File: src/rtl/serdes_shifter_if.sv
// Parallel/serial handshake bundle for serdes_shifter.
// The slave modport is the shifter; the master modport is the datapath that drives it.
interface serdes_shifter_if #(
   parameter int WIDTH = 8,
   parameter int UNIT  = 1
);
   logic             clear;
   logic             msb_first;
   logic [WIDTH-1:0] tx_data;
   logic             tx_valid;
   logic             tx_ready;
   logic             tx_shift;
   logic [UNIT-1:0]  ser_out;
   logic             tx_busy;
   logic             tx_underrun;
   logic [UNIT-1:0]  ser_in;
   logic             rx_shift;
   logic [WIDTH-1:0] rx_data;
   logic             rx_valid;
   logic             rx_ready;
   logic             rx_overrun;

   modport slave (
      input  clear, msb_first, tx_data, tx_valid, tx_shift, ser_in, rx_shift, rx_ready,
      output tx_ready, ser_out, tx_busy, tx_underrun, rx_data, rx_valid, rx_overrun
   );

   modport master (
      output clear, msb_first, tx_data, tx_valid, tx_shift, ser_in, rx_shift, rx_ready,
      input  tx_ready, ser_out, tx_busy, tx_underrun, rx_data, rx_valid, rx_overrun
   );
endinterface

File: src/rtl/serdes_shifter.sv
// Bidirectional serialiser/deserialiser with a double-buffered transmitter.
// TX first unit appears the cycle after accept; RX word is valid the cycle after its last unit.
module serdes_shifter #(
   parameter int              WIDTH    = 8,
   parameter int              UNIT     = 1,
   parameter logic [UNIT-1:0] IDLE_VAL = '1
) (
   input logic             clock,
   input logic             reset,
   serdes_shifter_if.slave bus
);
   localparam int            N    = WIDTH / UNIT;
   localparam int            CW   = (N > 1) ? $clog2(N) : 1;
   localparam logic [CW-1:0] LAST = CW'(N - 1);

   typedef enum logic {TX_IDLE, TX_SHIFT} tx_state_t;

   tx_state_t        tx_state_q, tx_state_d;
   logic [WIDTH-1:0] tx_sh_q, tx_sh_d;
   logic [WIDTH-1:0] hold_q, hold_d;
   logic [CW-1:0]    tx_cnt_q, tx_cnt_d;
   logic             tx_msb_q, tx_msb_d;
   logic             hold_full_q, hold_full_d;
   logic             underrun_q, underrun_d;
   logic             tx_accept, tx_last;

   logic [WIDTH-1:0] rx_sh_q, rx_sh_d;
   logic [WIDTH-1:0] rx_data_q, rx_data_d;
   logic [CW-1:0]    rx_cnt_q, rx_cnt_d;
   logic             rx_msb_q, rx_msb_d;
   logic             rx_valid_q, rx_valid_d;
   logic             overrun_q, overrun_d;
   logic             rx_order;
   logic [WIDTH-1:0] rx_next;

   assign tx_accept = bus.tx_valid && !hold_full_q;
   assign tx_last   = (tx_state_q == TX_SHIFT) && bus.tx_shift && (tx_cnt_q == LAST);

   always_comb begin
      tx_state_d  = tx_state_q;
      tx_sh_d     = tx_sh_q;
      hold_d      = hold_q;
      tx_cnt_d    = tx_cnt_q;
      tx_msb_d    = tx_msb_q;
      hold_full_d = hold_full_q;
      underrun_d  = 1'b0;
      if (bus.clear) begin
         tx_state_d  = TX_IDLE;
         tx_sh_d     = '0;
         hold_d      = '0;
         tx_cnt_d    = '0;
         tx_msb_d    = 1'b1;
         hold_full_d = 1'b0;
      end else begin
         case (tx_state_q)
            TX_IDLE: begin
               underrun_d = bus.tx_shift;
               if (tx_accept) begin
                  tx_state_d = TX_SHIFT;
                  tx_sh_d    = bus.tx_data;
                  tx_cnt_d   = '0;
                  tx_msb_d   = bus.msb_first;
               end
            end
            TX_SHIFT: begin
               if (tx_last) begin
                  tx_cnt_d = '0;
                  // Refill from the holding buffer first, else take a word arriving this cycle.
                  if (hold_full_q) begin
                     tx_sh_d     = hold_q;
                     tx_msb_d    = bus.msb_first;
                     hold_full_d = 1'b0;
                  end else if (tx_accept) begin
                     tx_sh_d  = bus.tx_data;
                     tx_msb_d = bus.msb_first;
                  end else begin
                     tx_state_d = TX_IDLE;
                  end
               end else begin
                  if (bus.tx_shift) begin
                     tx_sh_d  = tx_msb_q ? (tx_sh_q << UNIT) : (tx_sh_q >> UNIT);
                     tx_cnt_d = tx_cnt_q + CW'(1);
                  end
                  if (tx_accept) begin
                     hold_d      = bus.tx_data;
                     hold_full_d = 1'b1;
                  end
               end
            end
            default: tx_state_d = TX_IDLE;
         endcase
      end
   end

   // Bit order is sampled on the first unit of each word and held for the rest of it.
   assign rx_order = (rx_cnt_q == '0) ? bus.msb_first : rx_msb_q;
   assign rx_next  = rx_order ? ((rx_sh_q << UNIT) | WIDTH'(bus.ser_in))
                              : ((rx_sh_q >> UNIT) | (WIDTH'(bus.ser_in) << (WIDTH - UNIT)));

   always_comb begin
      rx_sh_d    = rx_sh_q;
      rx_data_d  = rx_data_q;
      rx_cnt_d   = rx_cnt_q;
      rx_msb_d   = rx_msb_q;
      rx_valid_d = rx_valid_q;
      overrun_d  = 1'b0;
      if (bus.clear) begin
         rx_sh_d    = '0;
         rx_data_d  = '0;
         rx_cnt_d   = '0;
         rx_msb_d   = 1'b1;
         rx_valid_d = 1'b0;
      end else begin
         if (rx_valid_q && bus.rx_ready) begin
            rx_valid_d = 1'b0;
         end
         if (bus.rx_shift) begin
            rx_sh_d  = rx_next;
            rx_msb_d = rx_order;
            if (rx_cnt_q == LAST) begin
               rx_cnt_d = '0;
               if (!rx_valid_q || bus.rx_ready) begin
                  rx_data_d  = rx_next;
                  rx_valid_d = 1'b1;
               end else begin
                  overrun_d = 1'b1;
               end
            end else begin
               rx_cnt_d = rx_cnt_q + CW'(1);
            end
         end
      end
   end

   always_ff @(posedge clock or posedge reset) begin
      if (reset) begin
         tx_state_q  <= TX_IDLE;
         tx_sh_q     <= '0;
         hold_q      <= '0;
         tx_cnt_q    <= '0;
         tx_msb_q    <= 1'b1;
         hold_full_q <= 1'b0;
         underrun_q  <= 1'b0;
         rx_sh_q     <= '0;
         rx_data_q   <= '0;
         rx_cnt_q    <= '0;
         rx_msb_q    <= 1'b1;
         rx_valid_q  <= 1'b0;
         overrun_q   <= 1'b0;
      end else begin
         tx_state_q  <= tx_state_d;
         tx_sh_q     <= tx_sh_d;
         hold_q      <= hold_d;
         tx_cnt_q    <= tx_cnt_d;
         tx_msb_q    <= tx_msb_d;
         hold_full_q <= hold_full_d;
         underrun_q  <= underrun_d;
         rx_sh_q     <= rx_sh_d;
         rx_data_q   <= rx_data_d;
         rx_cnt_q    <= rx_cnt_d;
         rx_msb_q    <= rx_msb_d;
         rx_valid_q  <= rx_valid_d;
         overrun_q   <= overrun_d;
      end
   end

   assign bus.tx_ready    = !hold_full_q;
   assign bus.tx_busy     = (tx_state_q == TX_SHIFT);
   assign bus.ser_out     = (tx_state_q == TX_IDLE) ? IDLE_VAL
                          : (tx_msb_q ? tx_sh_q[WIDTH-1 -: UNIT] : tx_sh_q[UNIT-1:0]);
   assign bus.tx_underrun = underrun_q;
   assign bus.rx_data     = rx_data_q;
   assign bus.rx_valid    = rx_valid_q;
   assign bus.rx_overrun  = overrun_q;
endmodule

File: src/flat_wrapper.sv
// flat-port wrapper written by rule: the top's interface ports become plain ports
module serdes_shifter_flat 
#(
   parameter int              WIDTH    = 8,
   parameter int              UNIT     = 1,
   parameter logic [UNIT-1:0] IDLE_VAL = '1
)
  (clock, reset, bus_clear, bus_msb_first, bus_tx_data, bus_tx_valid, bus_tx_shift, bus_ser_in, bus_rx_shift, bus_rx_ready, bus_tx_ready, bus_ser_out, bus_tx_busy, bus_tx_underrun, bus_rx_data, bus_rx_valid, bus_rx_overrun);
  serdes_shifter_if #(.WIDTH(WIDTH), .UNIT(UNIT)) bus_i ();
  input logic clock;
  input logic reset;
  input wire logic [$bits(bus_i.clear)-1:0] bus_clear;
  input wire logic [$bits(bus_i.msb_first)-1:0] bus_msb_first;
  input wire logic [$bits(bus_i.tx_data)-1:0] bus_tx_data;
  input wire logic [$bits(bus_i.tx_valid)-1:0] bus_tx_valid;
  input wire logic [$bits(bus_i.tx_shift)-1:0] bus_tx_shift;
  input wire logic [$bits(bus_i.ser_in)-1:0] bus_ser_in;
  input wire logic [$bits(bus_i.rx_shift)-1:0] bus_rx_shift;
  input wire logic [$bits(bus_i.rx_ready)-1:0] bus_rx_ready;
  output wire logic [$bits(bus_i.tx_ready)-1:0] bus_tx_ready;
  output wire logic [$bits(bus_i.ser_out)-1:0] bus_ser_out;
  output wire logic [$bits(bus_i.tx_busy)-1:0] bus_tx_busy;
  output wire logic [$bits(bus_i.tx_underrun)-1:0] bus_tx_underrun;
  output wire logic [$bits(bus_i.rx_data)-1:0] bus_rx_data;
  output wire logic [$bits(bus_i.rx_valid)-1:0] bus_rx_valid;
  output wire logic [$bits(bus_i.rx_overrun)-1:0] bus_rx_overrun;
  assign bus_i.clear = bus_clear;
  assign bus_i.msb_first = bus_msb_first;
  assign bus_i.tx_data = bus_tx_data;
  assign bus_i.tx_valid = bus_tx_valid;
  assign bus_i.tx_shift = bus_tx_shift;
  assign bus_i.ser_in = bus_ser_in;
  assign bus_i.rx_shift = bus_rx_shift;
  assign bus_i.rx_ready = bus_rx_ready;
  assign bus_tx_ready = bus_i.tx_ready;
  assign bus_ser_out = bus_i.ser_out;
  assign bus_tx_busy = bus_i.tx_busy;
  assign bus_tx_underrun = bus_i.tx_underrun;
  assign bus_rx_data = bus_i.rx_data;
  assign bus_rx_valid = bus_i.rx_valid;
  assign bus_rx_overrun = bus_i.rx_overrun;
  serdes_shifter #(.WIDTH(WIDTH), .UNIT(UNIT), .IDLE_VAL(IDLE_VAL)) u_core (.clock(clock), .reset(reset), .bus(bus_i));
endmodule
File: config.mk
export PLATFORM = asap7
export DESIGN_NAME = serdes_shifter_flat
export DESIGN_NICKNAME = d
export VERILOG_FILES = /design/src/rtl/serdes_shifter_if.sv /design/src/rtl/serdes_shifter.sv /design/src/flat_wrapper.sv
export SDC_FILE = /design/constraint.sdc
export NUM_CORES = 1
export LEC_CHECK = 0
export ABC_AREA = 1
export BUFFER_PORTS_ARGS = -buffer_cell BUFx2_ASAP7_75t_R
export CORE_AREA = 2 2 8.5 15
export CORNER = WC
export CTS_BUF_LIST = BUFx8_ASAP7_75t_R
export DETAILED_ROUTE_END_ITERATION = 8
export DIE_AREA = 0 0 10.5 17
export PLACE_DENSITY = 0.78
export SYNTH_ARGS = -nofsm -noshare
export SYNTH_HDL_FRONTEND = slang
export SYNTH_SLANG_ARGS = --single-unit
File: constraint.sdc
# times in ps, capacitances in fF
create_clock -name clock -period 360 [get_ports clock]
set_clock_uncertainty 20 [all_clocks]
set_input_delay 36 -clock clock [delete_from_list [all_inputs] [get_ports clock]]
set_output_delay 36 -clock clock [all_outputs]
set_load 2 [all_outputs]
==> run_summary.xml, run 1 <==
<?xml version="1.0" encoding="UTF-8"?>
<metrics>
  <group name="outcome">
    <metric name="run_status" unit="">finished, violations left</metric>
    <metric name="violations_in_the_final_reports" unit="">setup timing</metric>
  </group>
  <group name="finish">
    <metric name="antenna_cells" unit="">0</metric>
    <metric name="finish.net_count" unit="">462</metric>
    <metric name="flow.area_growth_from_synthesis" unit="%">25.06</metric>
    <metric name="area_of_the_multi_input_gates" unit="um^2">24.55</metric>
    <metric name="layout-drive-gt1-share" unit="">0.3094</metric>
    <metric name="sequential_cell_area" unit="um^2">17.06</metric>
    <metric name="n_fill_cell" unit="">448</metric>
  </group>
  <group name="power_and_ir_drop">
    <metric name="cellPowerDensity" unit="nW/um^2">5007</metric>
    <metric name="vdd_ir_drop_max" unit="mV">1.843</metric>
    <metric name="total_leakage_power" unit="nW">583.9</metric>
    <metric name="power.total" unit="W">0.0002805</metric>
  </group>
  <group name="clock_network">
    <metric name="h-tree-depth" unit="">2</metric>
    <metric name="clk_pin_slew_worst_paths" unit="ps">28</metric>
    <metric name="clock_tree.root_cell" unit="">BUFx8</metric>
    <metric name="cts_made_buffers" unit="">5</metric>
    <metric name="clkSinkCount" unit="">45</metric>
    <metric name="cts.path.max_buffers" unit="">2</metric>
    <metric name="cts_tree" unit="">built</metric>
    <metric name="worst_skew_pair.late_latency" unit="ps">71</metric>
  </group>
  <group name="logic_synthesis">
    <metric name="syn-cell-area" unit="um^2">44.79</metric>
    <metric name="synth-seq-cells" unit="">45</metric>
    <metric name="synth.lib_cells_used.distinct" unit="">29</metric>
    <metric name="synth_ff_type" unit="">DFFASRHQNx1</metric>
    <metric name="synth_async_sr_flop_share" unit="">1.000</metric>
    <metric name="synthCells" unit="">333</metric>
    <metric name="synth_sequential_area_ratio" unit="">0.3809</metric>
    <metric name="synth-warning-count" unit="">1</metric>
    <metric name="syn-mean-instance-area" unit="um^2">0.1345</metric>
  </group>
  <group name="worst_setup_path">
    <metric name="critical_path_peak_fanout" unit="">2</metric>
    <metric name="setup.worst_path.end_class" unit="">output port</metric>
    <metric name="delay_of_the_slowest_cell_on_the_worst_path" unit="ps">114</metric>
    <metric name="crit_slowest_cell" unit="">DFFASRHQNx1</metric>
    <metric name="timing_worst_setup_path_type" unit="">flip-flop to output port</metric>
    <metric name="cp_data_required_time" unit="ps">304</metric>
    <metric name="cp_cell_sequence" unit="">INVx4 -&gt; BUFx6f -&gt; OAI21x1 -&gt; AO21x1 -&gt; BUFx3</metric>
    <metric name="setup.worst_path.start_class" unit="">flip-flop</metric>
    <metric name="arrival" unit="ps">321</metric>
  </group>
  <group name="detailed_routing">
    <metric name="routed_via_density" unit="">6.128</metric>
    <metric name="detail_route.wl_per_cell" unit="um">1.717</metric>
    <metric name="drt-initial-drc-count" unit="">42</metric>
    <metric name="via_count" unit="">3309</metric>
    <metric name="first_pass_iters" unit="">3</metric>
    <metric name="postRouteAntennaNets" unit="">0</metric>
    <metric name="drc" unit="">0</metric>
    <metric name="postRouteWirelength" unit="um">927</metric>
  </group>
  <group name="timing">
    <metric name="min_period_over_period" unit="">1.047</metric>
    <metric name="report.final.slew_viol_count" unit="">0</metric>
    <metric name="timing.final.ws_setup" unit="ps">-16.92</metric>
    <metric name="rsz_0062_raised_after_global_routing" unit="">yes</metric>
    <metric name="timing_worst_slew_pin_value" unit="ps">148.8</metric>
    <metric name="setup_violations" unit="">18</metric>
    <metric name="slew_limit_headroom" unit="">0.5350</metric>
    <metric name="whs" unit="ps">2.189</metric>
    <metric name="hold_violations" unit="">0</metric>
    <metric name="fmax" unit="MHz">2653</metric>
    <metric name="post-route-min-period" unit="ps">376.9</metric>
  </group>
  <group name="min_path">
    <metric name="min-delay-path-class" unit="">primary input to async pin</metric>
  </group>
  <group name="die">
    <metric name="initial_utilization" unit="">0.5493</metric>
    <metric name="floorplan.die_area" unit="um^2">178.5</metric>
    <metric name="die-height" unit="um">17</metric>
    <metric name="ioPinCount" unit="">31</metric>
    <metric name="core_region_area" unit="um^2">81.55</metric>
    <metric name="floorplan.die.width" unit="um">10.50</metric>
    <metric name="fp-row-count" unit="">47</metric>
  </group>
  <group name="placed_design">
    <metric name="gpl.final_weighted_congestion" unit="">0.5740</metric>
    <metric name="dp.final_hpwl" unit="um">727.5</metric>
    <metric name="place_ws" unit="ps">0.9870</metric>
    <metric name="quantity_of_i_o_buffers_inserted_on_ports" unit="">30</metric>
  </group>
  <group name="global_route">
    <metric name="grt_pass1_vias" unit="">3149</metric>
    <metric name="grt_start_max_net_pins" unit="">24</metric>
    <metric name="globalRouteTotalUtil" unit="">0.06511</metric>
    <metric name="first_pass_grt_wire_length" unit="mm">1.511</metric>
    <metric name="globalRoute.totalOverflow" unit="">0</metric>
  </group>
  <group name="job">
    <metric name="maxCapViolations" unit="">0</metric>
  </group>
</metrics>
## registers in the layout, summed over array words and instances (netlist names), 3 cells and up
register,count
u_core.tx_sh_q,8
u_core.tx_cnt_q,3
u_core.rx_sh_q,8
u_core.bus.rx_data,8
u_core.hold_q,8
u_core.rx_cnt_q,3
## final timing paths
check | startpoint | to | slack (ps) | cells past startpoint
worst max-delay path | u_core.bus.tx_busy | bus_ser_out | -17 | 5
max in group asynchronous | reset | u_core.rx_sh_q[0] | 201 | 4
min in group clock | bus_clear | u_core.rx_sh_q[3] | 9 | 3
worst min-delay path | reset | u_core.tx_cnt_q[1] | 2 | 3
worst min register to register | u_core.hold_q[3] | u_core.hold_q[3] | 64 | 1
worst max register to register | u_core.bus.tx_busy | u_core.hold_q[0] | -15 | 7
## cells in the mapped netlist (8+ instances only)
master | n | area, um^2
NAND2x1 | 21 | 1.837
AND2x2 | 21 | 1.837
AO21x1 | 17 | 1.487
OR3x1 | 12 | 1.050
AOI21x1 | 59 | 6.882
OR2x2 | 8 | 0.6998
DFFASRHQNx1 | 45 | 17.06
AND3x1 | 11 | 0.9623
OA21x2 | 9 | 0.9185
NOR2x1 | 17 | 1.487
INVx1 | 34 | 1.487
OAI21x1 | 45 | 5.249
## cell usage in the layout (no fill, tap or decap), types with 16 or more instances in the layout
| cell type | synthesis | final |
|---|---|---|
| AND2x2 | 21 | 18 |
| AO21x1 | 17 | 17 |
| AOI21x1 | 59 | 59 |
| BUFx2 | 7 | 58 |
| DFFASRHQNx1 | 45 | 45 |
| INVx1 | 34 | 32 |
| NAND2x1 | 21 | 21 |
| NOR2x1 | 17 | 16 |
| OAI21x1 | 45 | 45 |
| TIEHIx1 | 1 | 45 |
## kinds of logic (layout without fill, tap and decap cells)
kind of cell    after synthesis  after routing  synth area share
buf+inv                      55            124           0.07813
compound gates              134            134            0.3372
simple gates                 98             98            0.2028
other cells                   1             45         0.0009766
flops                        45             45            0.3809
## routing by layer
metal	wire, um	part of all wire	GRT usage
M2	269	0.29	0.1096
M3	550	0.59	0.1569
M4	57	0.061	0.01647
M5	49	0.053	0.02916
M6	0	0	0
M7	0	0	0
## critical path: cells and delay by family (launching register included)
family	cells	cell delay, ps
compound gates	2	52
buf+inv	3	82
flops	1	114
## power breakdown
group | internal [W] | switching [W] | leakage [nW]
sequential | 0.0000903 | 0.00000725 | 92.4
combinational | 0.0000414 | 0.0000566 | 471
clock | 0.0000406 | 0.0000438 | 20.7
## final cells by class
| class | instances | share of cell area |
|---|---|---|
| Multi-Input combinational cell | 232 | 0.4383 |
| Sequential cell | 45 | 0.3045 |
| Timing Repair Buffer | 79 | 0.1218 |
| Tap cell | 94 | 0.04893 |
| Tie cell | 45 | 0.03514 |
| Inverter | 37 | 0.03097 |
| Clock buffer | 5 | 0.01562 |
| Clock inverter | 3 | 0.004685 |
## what timing repair did
action,4_1_cts,5_1_grt
setup buffers,4,4
endpoints found under the hold margin,21,0
gates resized for setup,13,3
pin swaps,4,7
hold buffers,4,0
gates cloned,0,0
endpoints found under the setup margin,2,36
## metrics by stage
step,setup TNS [ps],instance area (um^2),utilization,std cells
after CTS,-174.3,55.55,0.6812,536
after global routing,-328.6,56.02,0.6869,540
after detailed placement,0,53.42,0.6551,520
after global placement,0,53.42,0.6551,520
after floorplan,0,46.96,-,377
final,-190.5,56.02,0.6869,540
Note: power is estimated with default switching activity, not from simulation.
==> run 2, diff against run 1 <==
--- a/config.mk
+++ b/config.mk
@@ -7,12 +7,14 @@
 export LEC_CHECK = 0
 export ABC_AREA = 1
 export BUFFER_PORTS_ARGS = -buffer_cell BUFx2_ASAP7_75t_R
-export CORE_AREA = 2 2 8.5 15
+export CORE_AREA = 2 2 8.2 14.4
 export CORNER = WC
 export CTS_BUF_LIST = BUFx8_ASAP7_75t_R
 export DETAILED_ROUTE_END_ITERATION = 8
-export DIE_AREA = 0 0 10.5 17
-export PLACE_DENSITY = 0.78
+export DIE_AREA = 0 0 10.2 16.4
+export GPL_TIMING_DRIVEN = 0
+export PLACE_DENSITY = 0.82
+export SLEW_MARGIN = 10
 export SYNTH_ARGS = -nofsm -noshare
 export SYNTH_HDL_FRONTEND = slang
 export SYNTH_SLANG_ARGS = --single-unit
==> constraint.sdc (replaced) <==
# times in ps, capacitances in fF
create_clock -name clock -period 430 [get_ports clock]
set_clock_uncertainty 20 [all_clocks]
set_input_delay 43 -clock clock [delete_from_list [all_inputs] [get_ports clock]]
set_output_delay 43 -clock clock [all_outputs]
set_load 2 [all_outputs]
==> run 2 against run 1 <==
Effect of this change: the flow now finishes without violations; hold slack improved by 14 ps; final cell count fell by 5.4%; sequential power is 15% lower; power decreased by 18%; flip-flop and latch count unchanged; first-iteration DRC count up 21%; combinational power down 24%; critical path depth unchanged; clock power decreased by 13%; wire length grew 4.5%; die area is 6.3% lower; setup slack improved by 40 ps; critical endpoint unchanged; largest cell class unchanged.
==> run_summary.xml, run 2 (synthesis gave the netlist of run 1 again) <==
<?xml version="1.0" encoding="UTF-8"?>
<metrics>
  <group name="worst_setup_path">
    <metric name="cp_data_required_time" unit="ps">367</metric>
    <metric name="arrival" unit="ps">344</metric>
    <metric name="setup.worst_path.end_class" unit="">output port</metric>
    <metric name="timing.reg2reg.setup_slack" unit="ps">25</metric>
    <metric name="setup.worst_path.start_class" unit="">flip-flop</metric>
    <metric name="critical_path_peak_fanout" unit="">6</metric>
    <metric name="timing_worst_setup_path_type" unit="">flip-flop to output port</metric>
    <metric name="r2r.worst_path.cells" unit="">6</metric>
    <metric name="worstReg2RegEnd" unit="">u_core.hold_q[0]</metric>
    <metric name="worst_r2r_startpoint" unit="">u_core.tx_cnt_q[0]</metric>
  </group>
  <group name="power_and_ir_drop">
    <metric name="total_leakage_power" unit="nW">533.2</metric>
    <metric name="cellPowerDensity" unit="nW/um^2">4325</metric>
    <metric name="vdd_ir_drop_max" unit="mV">1.458</metric>
  </group>
  <group name="die">
    <metric name="core_region_area" unit="um^2">74.14</metric>
    <metric name="floorplan.die.width" unit="um">10.20</metric>
    <metric name="floorplan.die_area" unit="um^2">167.3</metric>
    <metric name="fp-row-count" unit="">45</metric>
    <metric name="die-height" unit="um">16.40</metric>
    <metric name="ioPinCount" unit="">31</metric>
    <metric name="initial_utilization" unit="">0.6041</metric>
  </group>
  <group name="clock_network">
    <metric name="clock_tree.root_cell" unit="">BUFx8</metric>
    <metric name="h-tree-depth" unit="">2</metric>
    <metric name="cts_tree" unit="">built</metric>
    <metric name="cts.path.max_buffers" unit="">2</metric>
    <metric name="cts_made_buffers" unit="">5</metric>
    <metric name="clkSinkCount" unit="">45</metric>
    <metric name="worst_skew_pair.late_latency" unit="ps">70</metric>
    <metric name="clk_pin_slew_worst_paths" unit="ps">26</metric>
  </group>
  <group name="timing">
    <metric name="slew_limit_headroom" unit="">0.5112</metric>
    <metric name="setup_violations" unit="">0</metric>
    <metric name="post-route-min-period" unit="ps">406.9</metric>
    <metric name="fmax" unit="MHz">2457</metric>
    <metric name="whs" unit="ps">15.72</metric>
    <metric name="rsz_0062_raised_after_global_routing" unit="">no</metric>
    <metric name="hold_violations" unit="">0</metric>
    <metric name="timing_worst_slew_pin_value" unit="ps">156.4</metric>
    <metric name="report.final.slew_viol_count" unit="">0</metric>
    <metric name="min_period_over_period" unit="">0.9464</metric>
  </group>
  <group name="finish">
    <metric name="n_fill_cell" unit="">418</metric>
    <metric name="finish.net_count" unit="">437</metric>
    <metric name="antenna_cells" unit="">0</metric>
    <metric name="layout_commonest_cell" unit="">AOI21x1</metric>
    <metric name="final_cell_mix" unit="">59 x AOI21x1, 45 x OAI21x1, 45 x DFFASRHQNx1, 45 x TIEHIx1, 41 x BUFx2</metric>
    <metric name="area_of_the_multi_input_gates" unit="um^2">24.19</metric>
    <metric name="fin_area" unit="um^2">53.48</metric>
    <metric name="sequential_cell_area" unit="um^2">17.06</metric>
    <metric name="layout-drive-gt1-share" unit="">0.2613</metric>
    <metric name="flow.area_growth_from_synthesis" unit="%">19.40</metric>
  </group>
  <group name="global_route">
    <metric name="globalRoute.totalOverflow" unit="">0</metric>
    <metric name="globalRouteTotalUtil" unit="">0.07355</metric>
    <metric name="grt_start_max_net_pins" unit="">20</metric>
    <metric name="grt_pass1_vias" unit="">3134</metric>
    <metric name="first_pass_grt_wire_length" unit="mm">1.539</metric>
  </group>
  <group name="detailed_routing">
    <metric name="detail_route.wl_per_cell" unit="um">1.896</metric>
    <metric name="first_pass_iters" unit="">2</metric>
    <metric name="drc" unit="">0</metric>
    <metric name="routed_via_density" unit="">6.386</metric>
    <metric name="postRouteWirelength" unit="um">969</metric>
    <metric name="postRouteAntennaNets" unit="">0</metric>
    <metric name="drt-initial-drc-count" unit="">51</metric>
    <metric name="via_count" unit="">3263</metric>
  </group>
  <group name="placed_design">
    <metric name="quantity_of_i_o_buffers_inserted_on_ports" unit="">28</metric>
    <metric name="post_dp_cell_area" unit="um^2">51.83</metric>
    <metric name="gpl.final_weighted_congestion" unit="">0.5592</metric>
    <metric name="dp.final_hpwl" unit="um">770.8</metric>
  </group>
  <group name="min_path">
    <metric name="min_delay_path_depth" unit="">3</metric>
    <metric name="min-delay-path-class" unit="">primary input to flip-flop</metric>
    <metric name="worst_hold_endpoint" unit="">u_core.rx_sh_q[1]</metric>
    <metric name="min_from" unit="">bus_rx_shift</metric>
  </group>
  <group name="outcome">
    <metric name="run_status" unit="">completed</metric>
  </group>
  <group name="job">
    <metric name="maxCapViolations" unit="">0</metric>
  </group>
</metrics>
## run 2: cell count changes in the layout (fill, tap and decap cells not counted), moves of 2 or more
| cell | delta |
|---|---|
| AND2x2 | +3 |
| AND2x4 | -3 |
| BUFx10 | +2 |
| BUFx6f | -9 |
| BUFx2 | -17 |
## run 2: area by class of cell
class	instances	share of cell area
multi-input cells	232	0.4523
flip-flops and latches	45	0.3190
repair buffers	36	0.05453
well taps	90	0.04907
tie cells	45	0.03680
plain buffers	18	0.03353
inverters	37	0.03217
clock buffers	6	0.01963
clock inverters	2	0.002999
## run 2: how the worst max path moves through the flow
stage                            start                to  slack, ps  depth (start not counted)
floorplan           u_core.tx_cnt_q[0]  u_core.hold_q[0]         61                          6
global placement                 reset   u_core.tx_msb_q        -14                          2
detailed placement  u_core.tx_cnt_q[0]  u_core.hold_q[0]         26                          6
CTS                    u_core.tx_msb_q       bus_ser_out         22                          5
global route        u_core.tx_cnt_q[0]  u_core.hold_q[2]          9                          6
finish                 u_core.tx_msb_q       bus_ser_out         23                          5
## run 2: where the power goes
group	switching [W]	total (W)	internal, W
Clock	0.0000347	0.0000735	0.0000388
Combinational	0.0000454	0.0000751	0.0000293
Sequential	0.00000701	0.0000827	0.0000756
## run 2: timing repair
item,in CTS,in global routing
resized for setup,0,0
endpoints found under the setup margin,0,0
endpoints found under the hold margin,16,0
hold buffers,6,0
setup buffers,0,0
## run 2: critical path, stage by stage, from the launching register on
cell	delay [ps]
DFFASRHQNx1	87
BUFx2	51
INVx1	43
OAI21x1	23
AO21x1	36
BUFx2	34
## run 2: metal layers
metal	GRT usage	vias to the layer above	routed length [um]	part of all wire
M1	-	1235	-	-
M2	0.1153	1854	266	0.27
M3	0.1908	144	610	0.63
M4	0.01416	30	50	0.052
M5	0.02761	0	41	0.042
M6	0	0	0	0
M7	0	-	0	0
## run 2: stage by stage
| step | setup TNS, ps | power [W] | worst slack (ps) | util | instances |
|---|---|---|---|---|---|
| after floorplan | 0 | 0.0001441 | 61.49 | - | 377 |
| after global placement | -27.47 | 0.0001562 | -14.01 | 0.6930 | 495 |
| after detailed placement | 0 | 0.0001583 | 26.36 | 0.6991 | 497 |
| after CTS | 0 | 0.0002316 | 22.16 | 0.7213 | 511 |
| after global routing | 0 | 0.0002388 | 8.891 | 0.7213 | 511 |
| final | 0 | 0.0002313 | 23.06 | 0.7213 | 511 |
==> run 3, diff against run 2 <==
--- a/config.mk
+++ b/config.mk
@@ -7,13 +7,13 @@
 export LEC_CHECK = 0
 export ABC_AREA = 1
 export BUFFER_PORTS_ARGS = -buffer_cell BUFx2_ASAP7_75t_R
-export CORE_AREA = 2 2 8.2 14.4
+export CORE_AREA = 2 2 8 14
 export CORNER = WC
 export CTS_BUF_LIST = BUFx8_ASAP7_75t_R
 export DETAILED_ROUTE_END_ITERATION = 8
-export DIE_AREA = 0 0 10.2 16.4
+export DIE_AREA = 0 0 10 16
 export GPL_TIMING_DRIVEN = 0
-export PLACE_DENSITY = 0.82
+export PLACE_DENSITY = 0.86
 export SLEW_MARGIN = 10
 export SYNTH_ARGS = -nofsm -noshare
 export SYNTH_HDL_FRONTEND = slang
==> constraint.sdc (replaced) <==
# times in ps, capacitances in fF
create_clock -name clock -period 515 [get_ports clock]
set_clock_uncertainty 20 [all_clocks]
set_input_delay 51.5 -clock clock [delete_from_list [all_inputs] [get_ports clock]]
set_output_delay 51.5 -clock clock [all_outputs]
set_load 2 [all_outputs]
==> run 3 against run 2 <==
Effect of this change: clock power down 19%; critical path type is now flip-flop to flip-flop; clock-buffer cell count is the same; wire length up 0.21%; final cell count is 1.6% lower; via count is essentially flat; largest cell class unchanged; design area shrank 0.84%; setup slack better by 79 ps.
==> run_summary.xml, run 3 (synthesis gave the netlist of run 1 again) <==
<?xml version="1.0" encoding="UTF-8"?>
<metrics>
  <group name="outcome">
    <metric name="run_status" unit="">completed</metric>
  </group>
  <group name="timing">
    <metric name="min_period_over_period" unit="">0.8019</metric>
    <metric name="fin_tns_setup" unit="ps">0</metric>
    <metric name="post-route-min-period" unit="ps">413.0</metric>
    <metric name="hold_violations" unit="">0</metric>
    <metric name="timing_worst_slew_pin_value" unit="ps">162.5</metric>
    <metric name="report.final.slew_viol_count" unit="">0</metric>
    <metric name="rsz_0062_raised_after_global_routing" unit="">no</metric>
    <metric name="setup_violations" unit="">0</metric>
    <metric name="fmax" unit="MHz">2421</metric>
    <metric name="slew_limit_headroom" unit="">0.4921</metric>
  </group>
  <group name="min_path">
    <metric name="min-delay-path-class" unit="">primary input to async pin</metric>
  </group>
  <group name="worst_setup_path">
    <metric name="timing.reg2reg.setup_slack" unit="ps">102</metric>
    <metric name="r2r.worst_path.cells" unit="">6</metric>
    <metric name="arrival" unit="ps">428</metric>
    <metric name="worst_r2r_startpoint" unit="">u_core.tx_cnt_q[0]</metric>
    <metric name="timing_worst_setup_path_type" unit="">flip-flop to flip-flop</metric>
    <metric name="worstReg2RegEnd" unit="">u_core.hold_q[0]</metric>
    <metric name="setup.worst_path.start_class" unit="">flip-flop</metric>
    <metric name="critical_path_peak_fanout" unit="">10</metric>
    <metric name="launch_point_of_the_worst_path" unit="">u_core.tx_cnt_q[0]</metric>
    <metric name="cp_data_required_time" unit="ps">530</metric>
    <metric name="setup.worst_path.end_class" unit="">flip-flop</metric>
  </group>
  <group name="global_route">
    <metric name="grt_start_max_net_pins" unit="">20</metric>
    <metric name="globalRoute.totalOverflow" unit="">0</metric>
    <metric name="first_pass_grt_wire_length" unit="mm">1.548</metric>
    <metric name="grt_pass1_vias" unit="">3195</metric>
    <metric name="globalRouteTotalUtil" unit="">0.07525</metric>
  </group>
  <group name="clock_network">
    <metric name="worst_skew_pair.late_latency" unit="ps">70</metric>
    <metric name="clkSinkCount" unit="">45</metric>
    <metric name="clock_tree.root_cell" unit="">BUFx8</metric>
    <metric name="post_cts_resize_count" unit="">0</metric>
    <metric name="cts.path.max_buffers" unit="">2</metric>
    <metric name="cts_made_buffers" unit="">5</metric>
    <metric name="cts_tree" unit="">built</metric>
    <metric name="h-tree-depth" unit="">2</metric>
    <metric name="clk_pin_slew_worst_paths" unit="ps">26</metric>
  </group>
  <group name="finish">
    <metric name="final_cell_utilization_of_the_core" unit="">0.7689</metric>
    <metric name="layout_commonest_cell" unit="">AOI21x1</metric>
    <metric name="final_cell_mix" unit="">59 x AOI21x1, 45 x OAI21x1, 45 x DFFASRHQNx1, 45 x TIEHIx1, 37 x BUFx2</metric>
    <metric name="flow.area_growth_from_synthesis" unit="%">18.39</metric>
    <metric name="n_fill_cell" unit="">382</metric>
    <metric name="finish.net_count" unit="">433</metric>
    <metric name="antenna_cells" unit="">0</metric>
    <metric name="layout-drive-gt1-share" unit="">0.2518</metric>
  </group>
  <group name="detailed_routing">
    <metric name="postRouteAntennaNets" unit="">0</metric>
    <metric name="routed_via_density" unit="">6.491</metric>
    <metric name="drt-initial-drc-count" unit="">19</metric>
    <metric name="drc" unit="">0</metric>
    <metric name="postRouteWirelength" unit="um">971</metric>
    <metric name="first_pass_iters" unit="">4</metric>
    <metric name="route.layer.m2.wl" unit="um">257</metric>
    <metric name="m3_length" unit="um">607</metric>
    <metric name="m4WireLength" unit="um">60</metric>
    <metric name="detail_route.wl_per_cell" unit="um">1.930</metric>
    <metric name="via_count" unit="">3265</metric>
  </group>
  <group name="die">
    <metric name="fp-row-count" unit="">43</metric>
    <metric name="ioPinCount" unit="">31</metric>
    <metric name="die-height" unit="um">16</metric>
    <metric name="floorplan.die.width" unit="um">10</metric>
    <metric name="initial_utilization" unit="">0.6495</metric>
    <metric name="core_region_area" unit="um^2">68.96</metric>
    <metric name="floorplan.die_area" unit="um^2">160.0</metric>
  </group>
  <group name="power_and_ir_drop">
    <metric name="cellPowerDensity" unit="nW/um^2">3598</metric>
    <metric name="power.total" unit="W">0.0001908</metric>
    <metric name="total_leakage_power" unit="nW">528.4</metric>
    <metric name="vdd_ir_drop_max" unit="mV">1.434</metric>
  </group>
  <group name="job">
    <metric name="maxCapViolations" unit="">0</metric>
  </group>
  <group name="placed_design">
    <metric name="gpl.final_weighted_congestion" unit="">0.5653</metric>
    <metric name="quantity_of_i_o_buffers_inserted_on_ports" unit="">28</metric>
    <metric name="dp.final_hpwl" unit="um">778.7</metric>
  </group>
</metrics>
-- run 3: worst max path at each step --
stage | endpoint | slack, ps | cells after the start
after global placement | u_core.tx_msb_q | 61 | 2
final | u_core.hold_q[0] | 102 | 6
after global routing | u_core.hold_q[0] | 90 | 6
after floorplan | u_core.hold_q[0] | 146 | 6
after CTS | u_core.hold_q[3] | 102 | 6
after detailed placement | u_core.hold_q[3] | 105 | 6
-- run 3: through the flow --
stage	setup WS (ps)	hold slack, ps	std cells	cell area (um^2)
2_1_floorplan	146.5	34.28	377	46.71
3_3_place_gp	61.12	59.56	491	51.26
3_5_place_dp	104.8	59.73	493	51.72
4_1_cts	102.0	5.237	503	53.03
5_1_grt	89.92	6.424	503	53.03
6_report	102.0	4.357	503	53.03
-- run 3: worst max-delay path, stage by stage, from the launching register on --
cell and delay, ps:
DFFASRHQNx1 118, NOR3x1 61, NAND2x1 49, AND2x2 40, BUFx3 48, NAND2x1 25
OAI21x1 15
-- run 3: layout make-up --
class | instances | area, um^2 | share of cell area
clock buffer | 6 | 1.050 | 0.01980
sequential | 45 | 17.06 | 0.3217
tie | 45 | 1.968 | 0.03712
clock inverter | 2 | 0.1166 | 0.002200
multi-input combinational | 232 | 24.19 | 0.4561
timing repair buffer | 32 | 2.624 | 0.04949
buffer | 18 | 1.793 | 0.03382
tap | 86 | 2.508 | 0.04729
inverter | 37 | 1.720 | 0.03244
-- run 3: timing repair --
item | 4_1_cts | 5_1_grt
setup buffers | 0 | 0
hold buffers | 2 | 0
hold endpoints to repair | 12 | 0
-- run 3: report_power, final --
group | switching, W | total (W) | internal (W)
combinational | 0.0000376 | 0.0000622 | 0.0000241
clock | 0.0000274 | 0.0000593 | 0.0000319
sequential | 0.00000607 | 0.0000693 | 0.0000632
-- run 3: layer usage --
layer / up-vias / track usage / share of wire
M1: 1227 / - / -
M2: 1817 / 0.1234 / 0.26
M3: 185 / 0.1886 / 0.63
M4: 36 / 0.01348 / 0.062
M5: 0 / 0.03055 / 0.046
M6: 0 / 0 / 0
M7: - / 0 / 0
